<file path="src/rtl/seg7_scan_decoder.sv">
// Receive-side monitor for a scanned 7-segment bus: filters scan transitions, decodes digits, reports frames.
// Optional build macro SEG7_SCAN_DP_CAPTURE_EN enables per-digit decimal-point capture.
module seg7_scan_decoder #(
   parameter int NUM_DIG     = 8,
   parameter int STABLE_CYC  = 4,
   parameter int SEL_ACT_LOW = 1,
   parameter int SEG_ACT_LOW = 1
) (
   input  logic                   clk,
   input  logic                   rst_n,
   input  logic [NUM_DIG-1:0]     seg7_sel,
   input  logic [7:0]             seg7,
   output logic [4*NUM_DIG-1:0]   digits,
   output logic [NUM_DIG-1:0]     digit_ok,
   output logic [NUM_DIG-1:0]     digit_blank,
   output logic [NUM_DIG-1:0]     dp,
   output logic                   frame_done,
   output logic [15:0]            frame_cnt,
   output logic                   pat_err,
   output logic                   sel_err
);

   localparam int CW = $clog2(STABLE_CYC + 1);
   localparam logic [CW-1:0] CNT_SAT = CW'(STABLE_CYC);
   localparam logic [CW-1:0] CNT_CAP = CW'(STABLE_CYC - 1);

   logic [NUM_DIG-1:0] sel_r, sel_p, sel_n, seen, seen_nxt;
   logic [7:0]         seg_r, seg_p, seg_n;
   logic [CW-1:0]      cnt, cnt_nxt;
   logic               captured, same, cap, sel_one, upd;
   logic [4:0]         dec;

   function automatic logic [4:0] seg_decode(input logic [6:0] p);
      case (p)
         7'h3F: return 5'h10;
         7'h06: return 5'h11;
         7'h5B: return 5'h12;
         7'h4F: return 5'h13;
         7'h66: return 5'h14;
         7'h6D: return 5'h15;
         7'h7D: return 5'h16;
         7'h07: return 5'h17;
         7'h7F: return 5'h18;
         7'h6F: return 5'h19;
         7'h77: return 5'h1A;
         7'h7C: return 5'h1B;
         7'h39: return 5'h1C;
         7'h5E: return 5'h1D;
         7'h79: return 5'h1E;
         7'h71: return 5'h1F;
         default: return 5'h00;
      endcase
   endfunction

   // Normalise to active-high; without dp capture bit 7 never reaches the stability compare.
   always_comb begin
      sel_n = (SEL_ACT_LOW != 0) ? ~sel_r : sel_r;
      seg_n = (SEG_ACT_LOW != 0) ? ~seg_r : seg_r;
`ifndef SEG7_SCAN_DP_CAPTURE_EN
      seg_n[7] = 1'b0;
`endif
   end

   assign same     = (sel_n == sel_p) && (seg_n == seg_p);
   assign cnt_nxt  = !same ? '0 : (cnt == CNT_SAT) ? cnt : cnt + CW'(1);
   assign cap      = same && !captured && (cnt_nxt >= CNT_CAP);
   assign sel_one  = (sel_n != '0) && ((sel_n & (sel_n - NUM_DIG'(1))) == '0);
   assign upd      = cap && sel_one;
   assign seen_nxt = seen | sel_n;
   assign dec      = seg_decode(seg_n[6:0]);

   always_ff @(posedge clk or negedge rst_n) begin
      if (!rst_n) begin
         sel_r    <= '0;
         seg_r    <= '0;
         sel_p    <= '0;
         seg_p    <= '0;
         cnt      <= '0;
         captured <= 1'b0;
      end else begin
         sel_r    <= seg7_sel;
         seg_r    <= seg7;
         sel_p    <= sel_n;
         seg_p    <= seg_n;
         cnt      <= cnt_nxt;
         captured <= same && (captured || cap);
      end
   end

   // Per-digit capture; an illegal pattern keeps the previous nibble.
   always_ff @(posedge clk or negedge rst_n) begin
      if (!rst_n) begin
         digits      <= '0;
         digit_ok    <= '0;
         digit_blank <= '0;
`ifdef SEG7_SCAN_DP_CAPTURE_EN
         dp          <= '0;
`endif
      end else if (upd) begin
         for (int i = 0; i < NUM_DIG; i++) begin
            if (sel_n[i]) begin
               if (seg_n[6:0] == 7'h00) begin
                  digits[4*i +: 4] <= 4'h0;
                  digit_ok[i]      <= 1'b0;
                  digit_blank[i]   <= 1'b1;
               end else if (dec[4]) begin
                  digits[4*i +: 4] <= dec[3:0];
                  digit_ok[i]      <= 1'b1;
                  digit_blank[i]   <= 1'b0;
               end else begin
                  digit_ok[i]      <= 1'b0;
                  digit_blank[i]   <= 1'b0;
               end
`ifdef SEG7_SCAN_DP_CAPTURE_EN
               dp[i] <= seg_n[7];
`endif
            end
         end
      end
   end

`ifndef SEG7_SCAN_DP_CAPTURE_EN
   assign dp = '0;
`endif

   // The completing capture belongs to the finished frame, so seen restarts empty.
   always_ff @(posedge clk or negedge rst_n) begin
      if (!rst_n) begin
         seen       <= '0;
         frame_done <= 1'b0;
         frame_cnt  <= '0;
         pat_err    <= 1'b0;
         sel_err    <= 1'b0;
      end else begin
         frame_done <= 1'b0;
         pat_err    <= 1'b0;
         sel_err    <= cap && !sel_one && (sel_n != '0);
         if (upd) begin
            pat_err <= (seg_n[6:0] != 7'h00) && !dec[4];
            if (&seen_nxt) begin
               frame_done <= 1'b1;
               seen       <= '0;
               frame_cnt  <= frame_cnt + 16'd1;
            end else begin
               seen <= seen_nxt;
            end
         end
      end
   end

endmodule

</file>
<file path="config.mk">
export PLATFORM = ihp-sg13g2
export DESIGN_NAME = seg7_scan_decoder
export DESIGN_NICKNAME = d
export VERILOG_FILES = /design/src/rtl/seg7_scan_decoder.sv
export SDC_FILE = /design/constraint.sdc
export NUM_CORES = 1
export LEC_CHECK = 0
export ABC_AREA = 1
export BUFFER_PORTS_ARGS = -buffer_cell sg13g2_buf_2
export CAP_MARGIN = 40
export CORE_AREA = 20 20 156 159
export DETAILED_ROUTE_END_ITERATION = 12
export DIE_AREA = 0 0 176 179
export PLACE_DENSITY = 0.76
export SETUP_SLACK_MARGIN = 0.02
export SLEW_MARGIN = 20
export SYNTH_ARGS = -nofsm -noshare
export SYNTH_HDL_FRONTEND = slang
export SYNTH_SLANG_ARGS = --single-unit
</file>
<file path="constraint.sdc">
create_clock -name clk -period 1.5 [get_ports clk]
set_clock_uncertainty 0.05 [all_clocks]
set_input_delay 0.375 -clock clk [delete_from_list [all_inputs] [get_ports clk]]
set_output_delay 0.375 -clock clk [all_outputs]
set_load 0.02 [all_outputs]
</file>
# == Yosys cells after proc, flatten, opt, wreduce, memory -nomap -nowiden ==
# Cells that the tools add are included.
# Widths: inputs -> output; s select.
# classes
magnitude_cmp,1
n_eq_ne,19
n_reduce_logical,36
mux,12
add_sub_neg,3
bitwise_logic,4
# ops
operator,n
$eq 7x7->1 const B,12
$pmux 5 s16,1
$reduce_and 3->1,8
$add 16x1->16 const B,1
$reduce_and 2->1,8
$eq 7x3->1 const B,2
$eq 7x6->1 const B,2
$logic_and 1x1->1,9
$reduce_and 9->1,1
$and 8x8->8,1
$eq 8x8->1,1
$logic_not 8->1,1
$mux 4,2
$mux 8,1
$not 8->8,1
$or 8x8->8,1
$reduce_and 8->1,1
$reduce_bool 8->1,1
$sub 8x1->8 const B,1
$eq 7x7->1,1
$logic_not 7->1,1
$not 7->7,1
$reduce_bool 7->1,1
$mux 1,6
other kinds (7),10
# word_totals
reg_bits,109
wordCells,110
input_bits,18
out_inout_bits,75

# == Longest topological paths before layout ==
# Gate-level depths: netlist (run 1).
# logic_depth
depth_word,8
depth_mapped,14
depth_no_buf,12

# == Least setup slack after synthesis (run 1) ==
# OpenSTA, ideal clock, no wires.
# synth_path
kind,register to register
startpoint,reg sel_r[0]
endpoint,reg frame_cnt[10]
path_buffers,3
path_stages_with_launch,12
path_slack_ps,73
arrival_time_ps,1252
period_less_slack_ps,1427
setup_time_ps,125
required_time_ps,1325
cell_sequence,dfrbpq_1 -> buf_8 -> nand2_2 -> nor3_2 -> nand3_1 -> xor2_1 -> nand2_2 -> buf_8 -> nor3_2 -> buf_8 -> nand2b_1 -> xnor2_1
# synth_between
elab_chain_len,8
elab_cells_between_ends,15
classes_between,1 x add/sub; 1 x order compare; 1 x eq/ne; 1 x mux; 3 x bitwise; 8 x reduce/logical
# synth_lines
item,line_no,text
from (decl),27,"logic [NUM_DIG-1:0] sel_r, sel_p, sel_n, seen, seen_nxt;"
from (signal assigned),81,sel_r <= seg7_sel;
$not 8->8 *,57,sel_n = (SEL_ACT_LOW != 0) ? ~sel_r : sel_r;
branches (longest 6 deep; another with $sub 8x1->8),n/a,
$reduce_and 9->1 (no source line) *,n/a,
to (signal assigned),143,frame_cnt <= frame_cnt + 16'd1;
to (decl),18,"output logic [15:0] frame_cnt,"
# Every way passes the cells marked *.
# A chain may end at the register's enable or synchronous reset.

# == Worst setup path after layout (run 1) ==
# layout_path
startpoint,reg sel_r[5]
endpoint,reg frame_cnt[14]
# The elaborated chain is that of the path after synthesis.

==> impl_metrics.env, run 1 <==
export IMPL_crit_type="flip-flop to flip-flop"
export IMPL_drtAntennaViolNets=0
export IMPL_worst_slew_pin_slew_ns=0.239
export IMPL_path_clk_slew_ns=0.04
export IMPL_hold_path_class="primary input to flip-flop"
export IMPL_synth_commonest_cells="109 x dfrbpq_1, 102 x nand2_1, 51 x nor2_1"
export IMPL_die_area_sq_mm=0.0315
export IMPL_first_pass_iters=4
export IMPL_layout_drive_gt1_share=0.331
export IMPL_status="complete, but fails checks"
export IMPL_dpl_hpwl_mm=14.0
export IMPL_drt_total_wl_mm=19.1
export IMPL_synth_compound_area_frac=0.0175
export IMPL_crit_path_cell_trace="xnor2_1 > nor2_1 > nand2_1 > nor2_2 > nand4_1 > buf_4 > nor3_2 > buf_2 > buf_8 > nand3_1 > xnor2_1"
export IMPL_cts_buffers=17
export IMPL_die_w_um=176
export IMPL_syn_area_sq_mm=0.00901
export IMPL_post_route_util=0.629
export IMPL_ys_seq_elements=109
export IMPL_fin_ws_ns=-0.212
export IMPL_r2r_slack_ns=-0.21
export IMPL_clk_latency_ns=0.34
export IMPL_io_pins=93
export IMPL_worstPathArrival_ns=1.89
export IMPL_area_growth_syn_to_layout_pct=29.0
export IMPL_routed_via_density=5.77
export IMPL_yosys_area_share_simple=0.236
export IMPL_routedWlPerCell_um=25.8
export IMPL_synth_comb_area_leader="simple AND/OR/NAND/NOR gates"
export IMPL_grt_overflow=0
export IMPL_avgSynthCellArea_sq_um=18.2
export IMPL_drv_fanout=1
export IMPL_violations="fanout limit, setup timing"
export IMPL_synth_xor_area_frac=0.0515
export IMPL_drt_iter0_drc=232
export IMPL_yosys_cell_count_top_type="dfrbpq_1"
export IMPL_synthMuxAreaShare=0.0322
export IMPL_cp_start_kind="flip-flop"
export IMPL_synth_top_area_frac=0.592
export IMPL_cts_tree="built"
export IMPL_core_area_sq_mm=0.0185
export IMPL_fmax_mhz=584
export IMPL_cts_buffer_depth=2
export IMPL_nWellTaps=0
export IMPL_critPathMaxFanout=7
export IMPL_die_y_um=179
export IMPL_cpMostUsedCell="xnor2_1"
export IMPL_h_tree_depth=4
export IMPL_yosysTopAreaCell="dfrbpq_1"
export IMPL_n_antenna_cell=0
export IMPL_setup_viol_count_final=74
export IMPL_num_vias=4272
export IMPL_cts_root_buf="buf_4"
export IMPL_synth_area_leaders="dfrbpq_1 59%, nand2_1 8.2%, nand3_1 4.6%"
export IMPL_cp_end_kind="flip-flop"
export IMPL_clock_sinks=109
export IMPL_io_buffers=83
export IMPL_period_needed_ns=1.71
export IMPL_grt_pass1_wl_mm=28.7
export IMPL_ys_types=30
export IMPL_maxCapViolCount=0
export IMPL_irDropWorstVdd_uv=9360
export IMPL_cp_slowest_cell="dfrbpq_2"
export IMPL_fin_tns_setup_ns=-8.25
export IMPL_rsz0062_at_grt="yes"
export IMPL_remaining_drc_errors=0
export IMPL_grt_pass1_vias=4168
export IMPL_rows=36
export IMPL_hold_viol=0
export IMPL_gp_congestion=0.535
export IMPL_fin_crit_sh=1.14
export IMPL_p_leak_nw=513
export IMPL_synth_ff_type="dfrbpq_1"
export IMPL_cpPeakStageDelay_ns=0.23
export IMPL_relSlewSlack=0.905
export IMPL_ys_warn_count=1
export IMPL_fin_nets=757
export IMPL_synth_yosys_seq_area_share=0.592
export IMPL_drv_slew=0
export IMPL_start_util=0.488
export IMPL_antenna_found_initial=0
export IMPL_grt_max_degree=17
export IMPL_power_density_mw_per_mm2=493
export IMPL_cts_hold_buf=0
export IMPL_synthCells=495
export IMPL_required_ns=1.68
export IMPL_grtUsageTotal=0.0812
## area by class of cell
| class | instances | area (sq um) |
|---|---|---|
| Tie cell | 8 | 58.1 |
| Fill cell | 885 | 6850 |
| Sequential cell | 109 | 5360 |
| Clock inverter | 3 | 16.3 |
| Multi-Input combinational cell | 320 | 3330 |
| Timing Repair Buffer | 247 | 2270 |
| Inverter | 36 | 205 |
| Clock buffer | 17 | 392 |
## logic make-up (layout without fill, tap and decap cells)
logic type / after synthesis / after routing
flops: 109 / 109
mux: 16 / 16
other cells: 1 / 8
simple gates: 255 / 255
xor+xnor: 32 / 32
buf+inv: 65 / 303
compound gates: 17 / 17
## flip-flops by register name, indices dropped and copies added, names as in the netlist, 3 cells and up
register	flops
digits	32
frame_cnt	16
digit_blank	8
digit_ok	8
seen	8
sel_p	8
sel_r	8
seg_p	7
seg_r	7
cnt	3
## power breakdown
group | internal, W | switching, W
registers | 0.00394 | 0.0000231
logic | 0.000107 | 0.000168
clock network | 0.000812 | 0.000681
total | 0.00486 | 0.000872
## layer usage
layer / routed length (um) / GRT usage / vias up
Metal1: - / - / 2166
Metal2: 10300 / 0.219 / 1928
Metal3: 7610 / 0.116 / 171
Metal4: 1190 / 0.00442 / 7
Metal5: 20 / 0 / -
## critical path, delay by kind of cell (launching register included)
kind / cells / cell delay, ns
xor+xnor: 2 / 0.25
buf+inv: 3 / 0.35
flops: 1 / 0.23
simple gates: 6 / 0.73
## stage by stage
| step | hold WS, ns | instances | cell area, sq um | total power, W | setup slack [ns] |
|---|---|---|---|---|---|
| finish | 0.0685 | 740 | 11600 | 0.00573 | -0.212 |
| floorplan | 0.214 | 502 | 9060 | 0.00413 | 0.0733 |
| global route | 0.0280 | 740 | 11600 | 0.00589 | -0.265 |
| detailed placement | 0.227 | 670 | 10400 | 0.00422 | -0.178 |
| global placement | 0.224 | 669 | 10400 | 0.00421 | -0.0994 |
| CTS | 0.0525 | 732 | 11400 | 0.00573 | -0.0945 |
## worst paths after layout
check	startpoint	end	depth (start not counted)
setup / recovery	sel_r[5]$_DFF_PN0_	frame_cnt[14]$_DFFE_PN0P_	11
hold / removal	seg7_sel[7]	sel_r[7]$_DFF_PN0_	1
setup reg to reg	sel_r[5]$_DFF_PN0_	frame_cnt[14]$_DFFE_PN0P_	11
hold reg to reg	frame_cnt[15]$_DFFE_PN0P_	frame_cnt[15]$_DFFE_PN0P_	1
max in group asynchronous	rst_n	digit_blank[3]$_DFFE_PN0P_	4
min in group asynchronous	rst_n	frame_cnt[9]$_DFFE_PN0P_	1
## placed cells by master, fill, tap and decap left out
cell type,n
xor2_1,7
a21oi_1,10
or2_2,1
nand2_2,36
and2_1,1
dfrbpq_1,97
nor2b_2,3
buf_4,11
buf_2,113
nand3_1,46
inv_2,5
buf_16,1
nor3_1,5
mux2_1,16
buf_8,26
inv_1,34
a21oi_2,1
nand3b_1,1
nand2b_1,8
a22oi_1,2
dfrbpq_2,12
nor2_1,33
nand4_1,10
nor4_1,3
o21ai_1,4
tielo,8
buf_1,113
nor2b_1,4
nand2_1,68
nor4_2,4
xnor2_1,25
nor3_2,12
nor2_2,20
## repair_timing
action,in CTS,in global routing
pin swaps,37,35
gates resized for setup,74,30
setup buffers,42,18
setup endpoints to repair,72,79
Note: power is estimated with default switching activity, not from simulation.
==> run 2: changes to the inputs <==
--- a/config.mk
+++ b/config.mk
@@ -5,13 +5,12 @@
 export SDC_FILE = /design/constraint.sdc
 export NUM_CORES = 1
 export LEC_CHECK = 0
-export ABC_AREA = 1
 export BUFFER_PORTS_ARGS = -buffer_cell sg13g2_buf_2
 export CAP_MARGIN = 40
 export CORE_AREA = 20 20 156 159
 export DETAILED_ROUTE_END_ITERATION = 12
 export DIE_AREA = 0 0 176 179
-export PLACE_DENSITY = 0.76
+export PLACE_DENSITY = 0.77
 export SETUP_SLACK_MARGIN = 0.02
 export SLEW_MARGIN = 20
 export SYNTH_ARGS = -nofsm -noshare
==> run 2 against run 1 <==
Effect of this change:
- the run still ends with fanout limit, setup timing unresolved
- fmax grew 8.0%
- power grew 0.64%
- critical path depth shrank 3
- sequential power is essentially flat
- critical endpoint is now digits[6]$_DFFE_PN0P_
- largest cell class unchanged
==> impl_metrics.env, run 2 <==
export IMPL_status="complete, but fails checks"
export IMPL_violations="fanout limit, setup timing"
export IMPL_synthCells=454
export IMPL_cp_end_kind="flip-flop"
export IMPL_worst_slew_pin_slew_ns=0.238
export IMPL_drt_iter0_drc=179
export IMPL_grt_overflow=0
export IMPL_clk_latency_ns=0.33
export IMPL_synth_yosys_seq_area_share=0.578
export IMPL_rows=36
export IMPL_grt_pass1_wl_mm=27.8
export IMPL_start_util=0.500
export IMPL_synth_ff_type="dfrbpq_1"
export IMPL_die_w_um=176
export IMPL_period_needed_ns=1.59
export IMPL_cp_start_kind="flip-flop"
export IMPL_fin_crit_sh=1.06
export IMPL_cts_buffer_depth=2
export IMPL_hold_viol=0
export IMPL_post_route_util=0.631
export IMPL_dr_wl_metal3_mm=7.62
export IMPL_yosysTopAreaCell="dfrbpq_1"
export IMPL_avgSynthCellArea_sq_um=20.4
export IMPL_top_layer="Metal5"
export IMPL_maxCapViolCount=0
export IMPL_fin_nets=692
export IMPL_fin_hold_ws_ns=0.0742
export IMPL_crit_type="flip-flop to flip-flop"
export IMPL_r2r_slack_ns=-0.09
export IMPL_layout_drive_gt1_share=0.304
export IMPL_fin_tns_setup_ns=-2.99
export IMPL_drt_metal2_wl_mm=10.0
export IMPL_die_area_sq_mm=0.0315
export IMPL_grtUsageTotal=0.0773
export IMPL_min_path_cells=1
export IMPL_io_pins=93
export IMPL_regMostFlops="digits"
export IMPL_setup_viol_count_final=58
export IMPL_rsz0062_at_grt="yes"
export IMPL_grt_max_degree=17
export IMPL_yosys_cell_count_top_type="dfrbpq_1"
export IMPL_hold_path_class="primary input to flip-flop"
export IMPL_drtAntennaViolNets=0
export IMPL_cts_buffers=17
export IMPL_die_y_um=179
export IMPL_remaining_drc_errors=0
export IMPL_power_density_mw_per_mm2=495
export IMPL_core_area_sq_mm=0.0185
export IMPL_routedWlPerCell_um=27.0
export IMPL_r2r_end="digits[6]$_DFFE_PN0P_"
export IMPL_path_clk_slew_ns=0.04
export IMPL_n_antenna_cell=0
export IMPL_drt_total_wl_mm=18.2
export IMPL_first_pass_iters=4
export IMPL_p_leak_nw=508
export IMPL_gp_congestion=0.539
export IMPL_area_growth_syn_to_layout_pct=26.3
export IMPL_num_vias=4040
export IMPL_h_tree_depth=4
export IMPL_required_ns=1.67
export IMPL_grt_pass1_vias=4148
export IMPL_layout_commonest_cell="buf_2"
export IMPL_cts_root_buf="buf_4"
export IMPL_drv_slew=0
export IMPL_hold_path_endpoint="seg_r[3]$_DFF_PN0_"
export IMPL_syn_area_sq_mm=0.00924
export IMPL_synth_area_leaders="dfrbpq_1 58%, mux2_1 8.1%, xnor2_1 5.0%"
export IMPL_reg2reg_depth=8
export IMPL_reg2reg_from="seg_r[1]$_DFF_PN0_"
export IMPL_worstPathArrival_ns=1.75
export IMPL_ys_types=31
export IMPL_largest_reg_flops=32
export IMPL_clock_sinks=109
export IMPL_fill_cells=910
export IMPL_irDropWorstVdd_uv=7330
export IMPL_routed_via_density=5.99
export IMPL_antenna_found_initial=0
export IMPL_layout_common_cells="116 x buf_2, 98 x dfrbpq_1, 96 x buf_1"
export IMPL_relSlewSlack=0.905
export IMPL_reg_largest_list="digits (32), frame_cnt (16)"
export IMPL_io_buffers=83
export IMPL_nWellTaps=0
export IMPL_synth_commonest_cells="109 x dfrbpq_1, 41 x mux2_1, 32 x xnor2_1"
export IMPL_synth_top_area_frac=0.578
export IMPL_min_from="seg7[3]"
export IMPL_seq_area_sq_mm=0.00536
export IMPL_drv_fanout=1
export IMPL_cts_hold_buf=0
export IMPL_ys_seq_elements=109
export IMPL_fin_ws_ns=-0.0850
export IMPL_ys_warn_count=1
export IMPL_dpl_hpwl_mm=13.6
export IMPL_metal4_length_um=609
export IMPL_cts_tree="built"
export IMPL_critPathMaxFanout=7
export IMPL_multi_input_area_sq_mm=0.00344
export IMPL_fmax_mhz=631
-- run 2: cell types whose count changed in the layout (fill, tap and decap cells not counted), moves of 15 or more --
cell     previous run  this run
nor2_2             20         3
mux2_1             16        41
a21o_1              0        15
nand3_1            46        15
nor2_1             33        11
nand2_1            68        14
buf_1             113        96
nand2_2            36         7
-- run 2: routing by layer --
layer / track usage / vias to the layer above
Metal1: - / 2081
Metal5: 0 / -
Metal4: 0.000589 / 2
Metal3: 0.115 / 118
Metal2: 0.205 / 1839
-- run 2: repair_timing --
action                     in CTS  in global routing
setup endpoints to repair      73                 73
setup buffers                  23                 21
pin swaps                      27                 41
gates resized for setup        23                 45
-- run 2: area by class of cell --
| class | instances | area share |
|---|---|---|
| inverters | 29 | 0.0138 |
| tie cells | 8 | 0.00498 |
| multi-input cells | 274 | 0.295 |
| clock inverters | 3 | 0.00140 |
| flip-flops and latches | 109 | 0.459 |
| repair buffers | 235 | 0.192 |
| clock buffers | 17 | 0.0336 |
-- run 2: cell families (layout without fill, tap and decap cells) --
family | Yosys count | count (layout) | synth area share
AND/OR/NAND/NOR | 138 | 138 | 0.155
other | 1 | 8 | 0.000786
flip-flops | 109 | 109 | 0.578
XOR/XNOR | 35 | 35 | 0.0550
buffers and inverters | 70 | 284 | 0.0630
multiplexers | 41 | 41 | 0.0805
AO/OA/AOI/OAI | 60 | 60 | 0.0679
-- run 2: worst max path at each step --
| stage | endpoint | cells after the start | slack, ns | from |
|---|---|---|---|---|
| after detailed placement | digits[14]$_DFFE_PN0P_ | 8 | -0.11 | sel_r[1]$_DFF_PN0_ |
| final | digits[6]$_DFFE_PN0P_ | 8 | -0.09 | seg_r[1]$_DFF_PN0_ |
| after CTS | frame_cnt[10]$_DFFE_PN0P_ | 10 | -0.04 | sel_r[3]$_DFF_PN0_ |
| after global placement | digits[6]$_DFFE_PN0P_ | 8 | -0.07 | sel_r[1]$_DFF_PN0_ |
| after floorplan | frame_cnt[11]$_DFFE_PN0P_ | 8 | -0.04 | sel_r[1]$_DFF_PN0_ |
| after global routing | digits[5]$_DFFE_PN0P_ | 8 | -0.16 | seg_r[1]$_DFF_PN0_ |
-- run 2: worst max-delay path, stage by stage, from the launching register on --
cell      delay, ns
dfrbpq_2       0.21
xnor2_1        0.18
nor4_2         0.19
nand4_1        0.22
buf_4          0.16
nor4_2         0.16
o21ai_1        0.08
buf_4          0.10
mux2_1         0.13
-- run 2: through the flow --
step | area, sq um | instances | setup WS [ns] | total power [W]
after global routing | 11700 | 675 | -0.161 | 0.00593
after CTS | 11300 | 658 | -0.0421 | 0.00577
final | 11700 | 675 | -0.0850 | 0.00577
after detailed placement | 10600 | 616 | -0.114 | 0.00426
after floorplan | 9290 | 461 | -0.0409 | 0.00414
after global placement | 10600 | 616 | -0.0694 | 0.00425
-- run 2: power by group --
| part | total [W] | internal [W] | switching, W |
|---|---|---|---|
| sequential | 0.00396 | 0.00394 | 0.0000213 |
| clock | 0.00149 | 0.000811 | 0.000675 |
| combinational | 0.000321 | 0.000135 | 0.000186 |
==> run 3: changes to the inputs <==
--- a/config.mk
+++ b/config.mk
@@ -8,6 +8,7 @@
 export BUFFER_PORTS_ARGS = -buffer_cell sg13g2_buf_2
 export CAP_MARGIN = 40
 export CORE_AREA = 20 20 156 159
+export CTS_BUF_LIST = sg13g2_buf_16
 export DETAILED_ROUTE_END_ITERATION = 12
 export DIE_AREA = 0 0 176 179
 export PLACE_DENSITY = 0.77
==> run 3 against run 2 <==
Effect of this change:
- the run still ends with fanout limit, setup timing unresolved
- global-route usage rose by 0.10 points
- largest power group unchanged
- hold slack improved by 0.12 ns
- final area rose by 2.6%
- combinational power fell by 2%
==> impl_metrics.env, run 3 (synthesis results as in run 2) <==
export IMPL_status="complete, but fails checks"
export IMPL_violations="fanout limit, setup timing"
export IMPL_io_pins=93
export IMPL_die_w_um=176
export IMPL_fin_nets=681
export IMPL_layout_drive_gt1_share=0.309
export IMPL_drtAntennaViolNets=0
export IMPL_die_y_um=179
export IMPL_fin_tns_setup_ns=-3.03
export IMPL_required_ns=1.55
export IMPL_post_route_util=0.647
export IMPL_h_tree_depth=4
export IMPL_nWellTaps=0
export IMPL_cp_end_kind="flip-flop"
export IMPL_regMostFlops="digits"
export IMPL_p_leak_nw=499
export IMPL_grt_overflow=0
export IMPL_worst_slew_pin_slew_ns=0.294
export IMPL_clock_sinks=109
export IMPL_drt_iter0_drc=239
export IMPL_cts_buffer_depth=2
export IMPL_remaining_drc_errors=0
export IMPL_drv_slew=0
export IMPL_grt_pass1_vias=4155
export IMPL_power_density_mw_per_mm2=563
export IMPL_rows=36
export IMPL_clk_latency_ns=0.22
export IMPL_worstPathArrival_ns=1.66
export IMPL_first_pass_iters=4
export IMPL_relSlewSlack=0.883
export IMPL_gp_congestion=0.539
export IMPL_fmax_mhz=620
export IMPL_crit_type="flip-flop to flip-flop"
export IMPL_die_area_sq_mm=0.0315
export IMPL_maxCapViolCount=0
export IMPL_hold_viol=0
export IMPL_dpl_hpwl_mm=13.6
export IMPL_multi_input_area_sq_mm=0.00343
export IMPL_fin_hold_ws_ns=0.198
export IMPL_cts_hold_buf=0
export IMPL_fill_cells=885
export IMPL_num_vias=4052
export IMPL_layout_commonest_cell="buf_2"
export IMPL_rsz0062_at_grt="yes"
export IMPL_antenna_found_initial=0
export IMPL_grt_max_degree=17
export IMPL_grtUsageTotal=0.0783
export IMPL_drv_fanout=1
export IMPL_seq_area_sq_mm=0.00536
export IMPL_irDropWorstVdd_uv=6210
export IMPL_cp_start_kind="flip-flop"
export IMPL_grt_pass1_wl_mm=28.0
export IMPL_largest_reg_flops=32
export IMPL_n_antenna_cell=0
export IMPL_start_util=0.500
export IMPL_fin_ws_ns=-0.112
export IMPL_period_needed_ns=1.61
export IMPL_setup_viol_count_final=51
export IMPL_io_buffers=83
export IMPL_pre_cts_ws_ns=-0.114
export IMPL_cts_root_buf="buf_16"
export IMPL_path_clk_slew_ns=0.02
export IMPL_cts_tree="built"
export IMPL_critPathMaxFanout=6
export IMPL_hold_path_class="primary input to flip-flop"
export IMPL_reg_largest_list="digits (32), frame_cnt (16)"
export IMPL_cts_buffers=17
export IMPL_routedWlPerCell_um=27.7
export IMPL_layout_common_cells="115 x buf_2, 97 x dfrbpq_1, 85 x buf_1"
export IMPL_drt_total_wl_mm=18.4
export IMPL_core_area_sq_mm=0.0185
export IMPL_routed_via_density=6.10
export IMPL_area_growth_syn_to_layout_pct=29.5
export IMPL_fin_crit_sh=1.07
[run 3: cell types whose count changed in the layout (fill, tap and decap cells not counted), moves of 2 or more]
cell,delta
buf_16,+17
buf_8,-16
buf_1,-11
nor2b_1,-2
nor2b_2,+2
[run 3: per-layer routing]
metal | vias to the layer above | routed length [um] | part of all wire | track usage
Metal1 | 2062 | - | - | -
Metal2 | 1853 | 10100 | 0.55 | 0.205
Metal3 | 137 | 7600 | 0.41 | 0.118
Metal4 | 0 | 676 | 0.037 | 0.00177
Metal5 | - | 0 | 0 | 0
[run 3: path summary, 6_finish.rpt]
kind,start,endpoint,slack [ns],cells after the start
worst min register to register,frame_cnt[15]$_DFFE_PN0P_,frame_cnt[15]$_DFFE_PN0P_,0.22,1
min in group asynchronous,rst_n,digits[4]$_DFFE_PN0P_,0.48,2
max in group asynchronous,rst_n,frame_cnt[4]$_DFFE_PN0P_,0.60,3
worst min-delay path,seg7[2],seg_r[2]$_DFF_PN0_,0.20,1
worst max register to register,sel_r[1]$_DFF_PN0_,digits[21]$_DFFE_PN0P_,-0.11,9
worst max-delay path,sel_r[1]$_DFF_PN0_,digits[21]$_DFFE_PN0P_,-0.11,9
[run 3: final cells by class]
type,instances,area share
flip-flops and latches,109,0.448
multi-input cells,274,0.287
repair buffers,224,0.181
clock buffers,17,0.0644
inverters,29,0.0133
tie cells,8,0.00485
clock inverters,3,0.00136
[run 3: worst max-delay path, cell delays in order (launching register included)]
cell and delay (ns):
dfrbpq_2 0.22, nand4_1 0.17, buf_1 0.11, nor2b_1 0.07, a221oi_1 0.27, buf_4 0.21
nor4_2 0.05, o21ai_1 0.05, buf_2 0.12, mux2_1 0.16
[run 3: timing repair]
item	4_1_cts	5_1_grt
pin swaps	21	37
endpoints found under the setup margin	73	72
gates cloned	0	0
setup buffers	18	17
gates resized for setup	30	39
[run 3: through the flow]
step / cells / area [sq um] / power (W)
6_report: 664 / 12000 / 0.00674
3_5_place_dp: 616 / 10600 / 0.00426
5_1_grt: 664 / 12000 / 0.00690
2_1_floorplan: 461 / 9290 / 0.00414
4_1_cts: 653 / 11700 / 0.00674
3_3_place_gp: 616 / 10600 / 0.00425
[run 3: report_power, final]
| part | switching [W] | internal (W) | total [W] |
|---|---|---|---|
| combinational | 0.000182 | 0.000130 | 0.000313 |
| clock | 0.000806 | 0.00164 | 0.00245 |
| sequential | 0.0000216 | 0.00395 | 0.00398 |
| total | 0.00101 | 0.00573 | 0.00674 |
